==> src/rtl/nco_param_loader.sv <==
// Parses a 16-bit command stream into 24 shadow NCO words and copies all of
// them to the active outputs in a single cycle on an armed epoch tick.
module nco_param_loader (
  input  logic        clk,
  input  logic        rst_n,
  input  logic [15:0] rx_data,
  input  logic        rx_valid,
  output logic        rx_ready,
  input  logic        epoch_tick,
  output logic [27:0] fre_carrier0,
  output logic [27:0] fre_carrier1,
  output logic [27:0] fre_carrier2,
  output logic [27:0] fre_carrier3,
  output logic [27:0] fre_carrier4,
  output logic [27:0] fre_carrier5,
  output logic [27:0] fre_carrier6,
  output logic [27:0] fre_carrier7,
  output logic [27:0] fre_1023k0,
  output logic [27:0] fre_1023k1,
  output logic [27:0] fre_1023k2,
  output logic [27:0] fre_1023k3,
  output logic [27:0] fre_1023k4,
  output logic [27:0] fre_1023k5,
  output logic [27:0] fre_1023k6,
  output logic [27:0] fre_1023k7,
  output logic [27:0] pha_1023k0,
  output logic [27:0] pha_1023k1,
  output logic [27:0] pha_1023k2,
  output logic [27:0] pha_1023k3,
  output logic [27:0] pha_1023k4,
  output logic [27:0] pha_1023k5,
  output logic [27:0] pha_1023k6,
  output logic [27:0] pha_1023k7,
  output logic        commit_pulse,
  output logic [7:0]  err_cnt
);

  localparam logic [15:0] SYNC      = 16'hA55A;
  localparam logic [3:0]  OP_WRITE  = 4'h1;
  localparam logic [3:0]  OP_COMMIT = 4'h2;

  typedef enum logic [2:0] {ST_HUNT, ST_HDR, ST_HI, ST_LO, ST_PEND} state_e;

  state_e      state_q, state_d;
  logic [2:0]  ch_q, ch_d;
  logic [1:0]  sel_q, sel_d;
  logic [11:0] hi_q, hi_d;
  logic        rx_ready_q, rx_ready_d;
  logic        commit_q, commit_d;
  logic [7:0]  err_q, err_d;
  logic        err_evt;
  logic        accept;

  // Indexed [select][channel]: 0 fre_carrier, 1 fre_1023k, 2 pha_1023k.
  logic [27:0] shadow_q [3][8];
  logic [27:0] shadow_d [3][8];
  logic [27:0] active_q [3][8];
  logic [27:0] active_d [3][8];

  assign accept = rx_valid && rx_ready_q;

  always_comb begin
    // NOTE: every signal assigned here gets a default first, so no path can
    // leave one unassigned and infer a latch.
    state_d  = state_q;
    ch_d     = ch_q;
    sel_d    = sel_q;
    hi_d     = hi_q;
    shadow_d = shadow_q;
    active_d = active_q;
    commit_d = 1'b0;
    err_evt  = 1'b0;

    case (state_q)
      ST_HUNT: if (accept && rx_data == SYNC) state_d = ST_HDR;
      ST_HDR: if (accept) begin
        if (rx_data[15:12] == OP_WRITE && rx_data[1:0] != 2'd3) begin
          ch_d    = rx_data[10:8];
          sel_d   = rx_data[1:0];
          state_d = ST_HI;
        end else if (rx_data[15:12] == OP_COMMIT) begin
          state_d = ST_PEND;
        end else begin
          err_evt = 1'b1;
          state_d = ST_HUNT;
        end
      end
      ST_HI: if (accept) begin
        if (rx_data[15:12] == 4'h0) begin
          hi_d    = rx_data[11:0];
          state_d = ST_LO;
        end else begin
          err_evt = 1'b1;
          state_d = ST_HUNT;
        end
      end
      ST_LO: if (accept) begin
        shadow_d[sel_q][ch_q] = {hi_q, rx_data};
        state_d               = ST_HUNT;
      end
      ST_PEND: if (epoch_tick) begin
        active_d = shadow_q;
        commit_d = 1'b1;
        state_d  = ST_HUNT;
      end
      default: state_d = ST_HUNT;
    endcase

    err_d      = (err_evt && err_q != 8'hFF) ? err_q + 8'd1 : err_q;
    // Registered ready follows the state being entered, so it is already low
    // on the first PEND cycle and high again right after the commit.
    rx_ready_d = (state_d != ST_PEND);
  end

  always_ff @(posedge clk or negedge rst_n) begin
    if (!rst_n) begin
      state_q    <= ST_HUNT;
      ch_q       <= '0;
      sel_q      <= '0;
      hi_q       <= '0;
      rx_ready_q <= 1'b0;
      commit_q   <= 1'b0;
      err_q      <= '0;
      // NOTE: the register arrays are small flop banks, not RAM, and must
      // read back as zero after reset, so they are cleared here explicitly.
      shadow_q   <= '{default: '0};
      active_q   <= '{default: '0};
    end else begin
      state_q    <= state_d;
      ch_q       <= ch_d;
      sel_q      <= sel_d;
      hi_q       <= hi_d;
      rx_ready_q <= rx_ready_d;
      commit_q   <= commit_d;
      err_q      <= err_d;
      shadow_q   <= shadow_d;
      active_q   <= active_d;
    end
  end

  assign rx_ready     = rx_ready_q;
  assign commit_pulse = commit_q;
  assign err_cnt      = err_q;

  assign fre_carrier0 = active_q[0][0];
  assign fre_carrier1 = active_q[0][1];
  assign fre_carrier2 = active_q[0][2];
  assign fre_carrier3 = active_q[0][3];
  assign fre_carrier4 = active_q[0][4];
  assign fre_carrier5 = active_q[0][5];
  assign fre_carrier6 = active_q[0][6];
  assign fre_carrier7 = active_q[0][7];
  assign fre_1023k0   = active_q[1][0];
  assign fre_1023k1   = active_q[1][1];
  assign fre_1023k2   = active_q[1][2];
  assign fre_1023k3   = active_q[1][3];
  assign fre_1023k4   = active_q[1][4];
  assign fre_1023k5   = active_q[1][5];
  assign fre_1023k6   = active_q[1][6];
  assign fre_1023k7   = active_q[1][7];
  assign pha_1023k0   = active_q[2][0];
  assign pha_1023k1   = active_q[2][1];
  assign pha_1023k2   = active_q[2][2];
  assign pha_1023k3   = active_q[2][3];
  assign pha_1023k4   = active_q[2][4];
  assign pha_1023k5   = active_q[2][5];
  assign pha_1023k6   = active_q[2][6];
  assign pha_1023k7   = active_q[2][7];

endmodule
==> config.mk <==
export PLATFORM = ihp-sg13g2
export DESIGN_NAME = nco_param_loader
export DESIGN_NICKNAME = d
export VERILOG_FILES = /design/src/rtl/nco_param_loader.sv
export SDC_FILE = /design/constraint.sdc
export NUM_CORES = 2
export LEC_CHECK = 0
export BUFFER_PORTS_ARGS = -buffer_cell sg13g2_buf_1
export CORE_MARGIN = 24
export CORE_UTILIZATION = 32
export DETAILED_ROUTE_END_ITERATION = 7
export GPL_ROUTABILITY_DRIVEN = 0
export HOLD_SLACK_MARGIN = 0.1
export MAX_ROUTING_LAYER = Metal4
export PLACE_DENSITY = 0.57
export SLEW_MARGIN = 20
export SYNTH_ARGS = -nofsm -noshare
export SYNTH_HDL_FRONTEND = slang
export SYNTH_SLANG_ARGS = --single-unit
export TNS_END_PERCENT = 30
==> constraint.sdc <==
create_clock -name clk -period 2 [get_ports clk]
set_input_delay 0.1 -clock clk [delete_from_list [all_inputs] [get_ports clk]]
set_output_delay 0.1 -clock clk [all_outputs]
set_load 0.02 [all_outputs]
==> out/qor.txt <==
Final nets: 4449
Worst Setup Path Type: reg2reg
Clock network power share: 40.1%
Outcome: finished with violations
First-pass GRT wire length: 319 mm
Via-to-Cell Ratio: 6.39
Max-fanout violation count: 1
Seq cells post-synth: 1374
CTS Root Cell: buf_16
Die area: 354000 µm²
Combinational Power Share: 1.2%
Setup Fix Bufs, Post-CTS: 0
Setup crit start kind: register
WL/cell: 52.8 µm
Fmax: 544 MHz
N_taps: 0
Syn Area/Cell: 31.0 µm²
Cts bufs inserted: 221
DIE WIDTH: 595 µm
Clock skew: 23.4 ps
Placed cell area: 104000 µm²
Port bufs: 701
Grt total ovfl: 0
Metal4 routed WL: 1.67 mm
Synth unique cells: 29
Final wirelength: 235 mm
Static Leak: 12400 nW
Drt drc: 0
Post-Syn Instances: 3088
Vias in the first global route: 32900
Final setup TNS: 0 ps
Largest Register: shadow_q
Cell Area, Synth: 95900 µm²
Post-route ant nets: 0
Via count: 28400
CP max stage delay: 250 ps
Drt initial violations: 1053
Routed Metal3 length: 134 mm
Initial core utilization: 32.2%
Hold Fails Final Rpt: 0
Area grow syn2layout: 19.5%
Max Slew Vio Count: 0
Top-Level Pins: 702
RSZ-0062 raised after global routing: no
Internal power: 54.3 mW
Site Rows: 144
VDD IR max: 8300 µV
CP endpoint kind: register
NetSw: 9.12 mW
Synth warnings: 1
Share of the yosys chip area belonging to registers: 70.2%
Hold crit path type: in2reg
Sequential share of power: 58.7%
Max cap viols: 0
H-Tree Depth: 5
Post-synth net total: 3108
Core box area: 298000 µm²
CP Data Arrival Time: 2140 ps
Crit path required time: 2300 ps
Most common cell after layout, fill and taps aside: dfrbpq_1
Final setup fails: 0
Worst Path Max Fanout: 8
Most frequent cells in the layout: dfrbpq_1 (1374), mux2_1 (1360), buf_1 (1185)
Slew headroom: 83.0%
Fin crit share: 92.0%
Main area contributors after synthesis: dfrbpq_1 (70%), mux2_1 (26%), buf_1 (0.92%)
Post-synth top area share: 70.2%
Final instance area: 115000 µm²
Overall routing resource usage: 11.5%
Worst-skew pair later-pin latency: 430 ps
Final min period: 1840 ps
Router iterations before antenna repair: 4
Violated checks: fanout limit
Slowest stage cell, crit path: dfrbpq_1
DRT Metal2 WL: 98.7 mm
# clock sinks: 1374
Post-DP HPWL: 185 mm
Clock transition at path regs: 30 ps
Max Root-Sink Buffers: 4
Post-synth top area cell: dfrbpq_1
Share of layout cells above drive strength 1: 9.17%
Worst Max-Slew Pin Slew: 426 ps
Die span in y: 595 µm
PwrDens: 554 nW/µm²
Largest net degree at the start of global routing: 17
Antenna violations before repair: 2
Flip-flop count of the largest register after layout: 672
CTS tree: built
Final Util: 38.5%
Crit path cell chain: inv_1 -> nor3_2 -> nand2b_2 -> or3_1 -> buf_1 -> nor2_1 -> buf_8 -> buf_2 -> mux2_1
Switching portion of total power: 14.4%
worst paths after layout:
path | depth (start not counted) | slack (ps) | from | end
min | 2 | 180 | rx_data[4] | shadow_q[88]
max in group asynchronous | 6 | 670 | rst_n | pha_1023k7[16]
max | 9 | 160 | state_q[1] | shadow_q[23]
min in group asynchronous | 2 | 580 | rst_n | fre_1023k2[20]
max reg2reg | 9 | 160 | state_q[1] | shadow_q[23]
min reg2reg | 1 | 300 | shadow_q[455] | fre_carrier7[7]
logic make-up after synthesis:
group,count (synthesis),synth area share (%)
xor gates and xnor gates,6,0.0909
and+or+nand+nor,82,0.820
AOI/OAI and AO/OA,9,0.0928
DFF,1374,70.2
buffers and inverters,257,3.03
muxes,1360,25.7
worst max-delay path: cells and delay by family (launching register included):
kind                   cells  cell delay, ps
DFF                        1             250
buffers and inverters      4             540
muxes                      1             190
and+or+nand+nor            4             740
per-stage QoR:
stage / power [mW] / setup WS, ps / std cells / hold slack [ps]
2_1_floorplan: 37.6 / 616 / 3088 / 197
3_3_place_gp: 38.3 / 95.9 / 4185 / 281
3_5_place_dp: 38.3 / 90.5 / 4187 / 291
4_1_cts: 63.7 / 170 / 4440 / 116
5_1_grt: 64.7 / 0.745 / 4441 / 142
6_report: 63.5 / 160 / 4441 / 180
power groups by stage:
| stage | combinational, mW | clock (mW) | sequential, mW |
|---|---|---|---|
| floorplan | 0.0823 | 0 | 37.6 |
| global placement | 0.764 | 0 | 37.5 |
| detailed placement | 0.766 | 0 | 37.5 |
| CTS | 0.792 | 25.6 | 37.2 |
| global route | 0.853 | 26.6 | 37.2 |
| finish | 0.767 | 25.5 | 37.2 |
routing by layer:
layer / up-vias / GRT usage, % / share of wire [%]
Metal1: 14700 / - / -
Metal2: 13500 / 15.6 / 42
Metal3: 145 / 17.4 / 57
Metal4: 0 / 0.0569 / 0.71
Metal5: - / - / 0
cells in the mapped netlist, drive strengths merged:
cell	number
and3	1
buf	249
xnor2	6
inv	8
nor4	5
nand2b	8
or3	1
mux2	1360
nor2b	4
and2	2
nand3b	1
a21o	2
a21oi	2
nor3	10
o21ai	5
and4	2
nor2	15
dfrbpq	1374
nand3	6
nand2	18
nand4	9
repair_timing:
| item | in CTS | in global routing |
|---|---|---|
| endpoints found under the setup margin | 0 | 15 |
| hold buffers | 19 | 0 |
| resized for setup | 0 | 1 |
| endpoints found under the hold margin | 35 | 0 |
layout make-up:
type | instances | area, µm²
clock inverters | 1 | 7.26
multi-input cells | 1457 | 25600
repair buffers | 1367 | 11000
inverters | 8 | 43.5
fillers | 17100 | 183000
diodes | 1 | 5.44
clock buffers | 233 | 10600
flip-flops and latches | 1374 | 67300
Power figures use the tool's default switching activity.
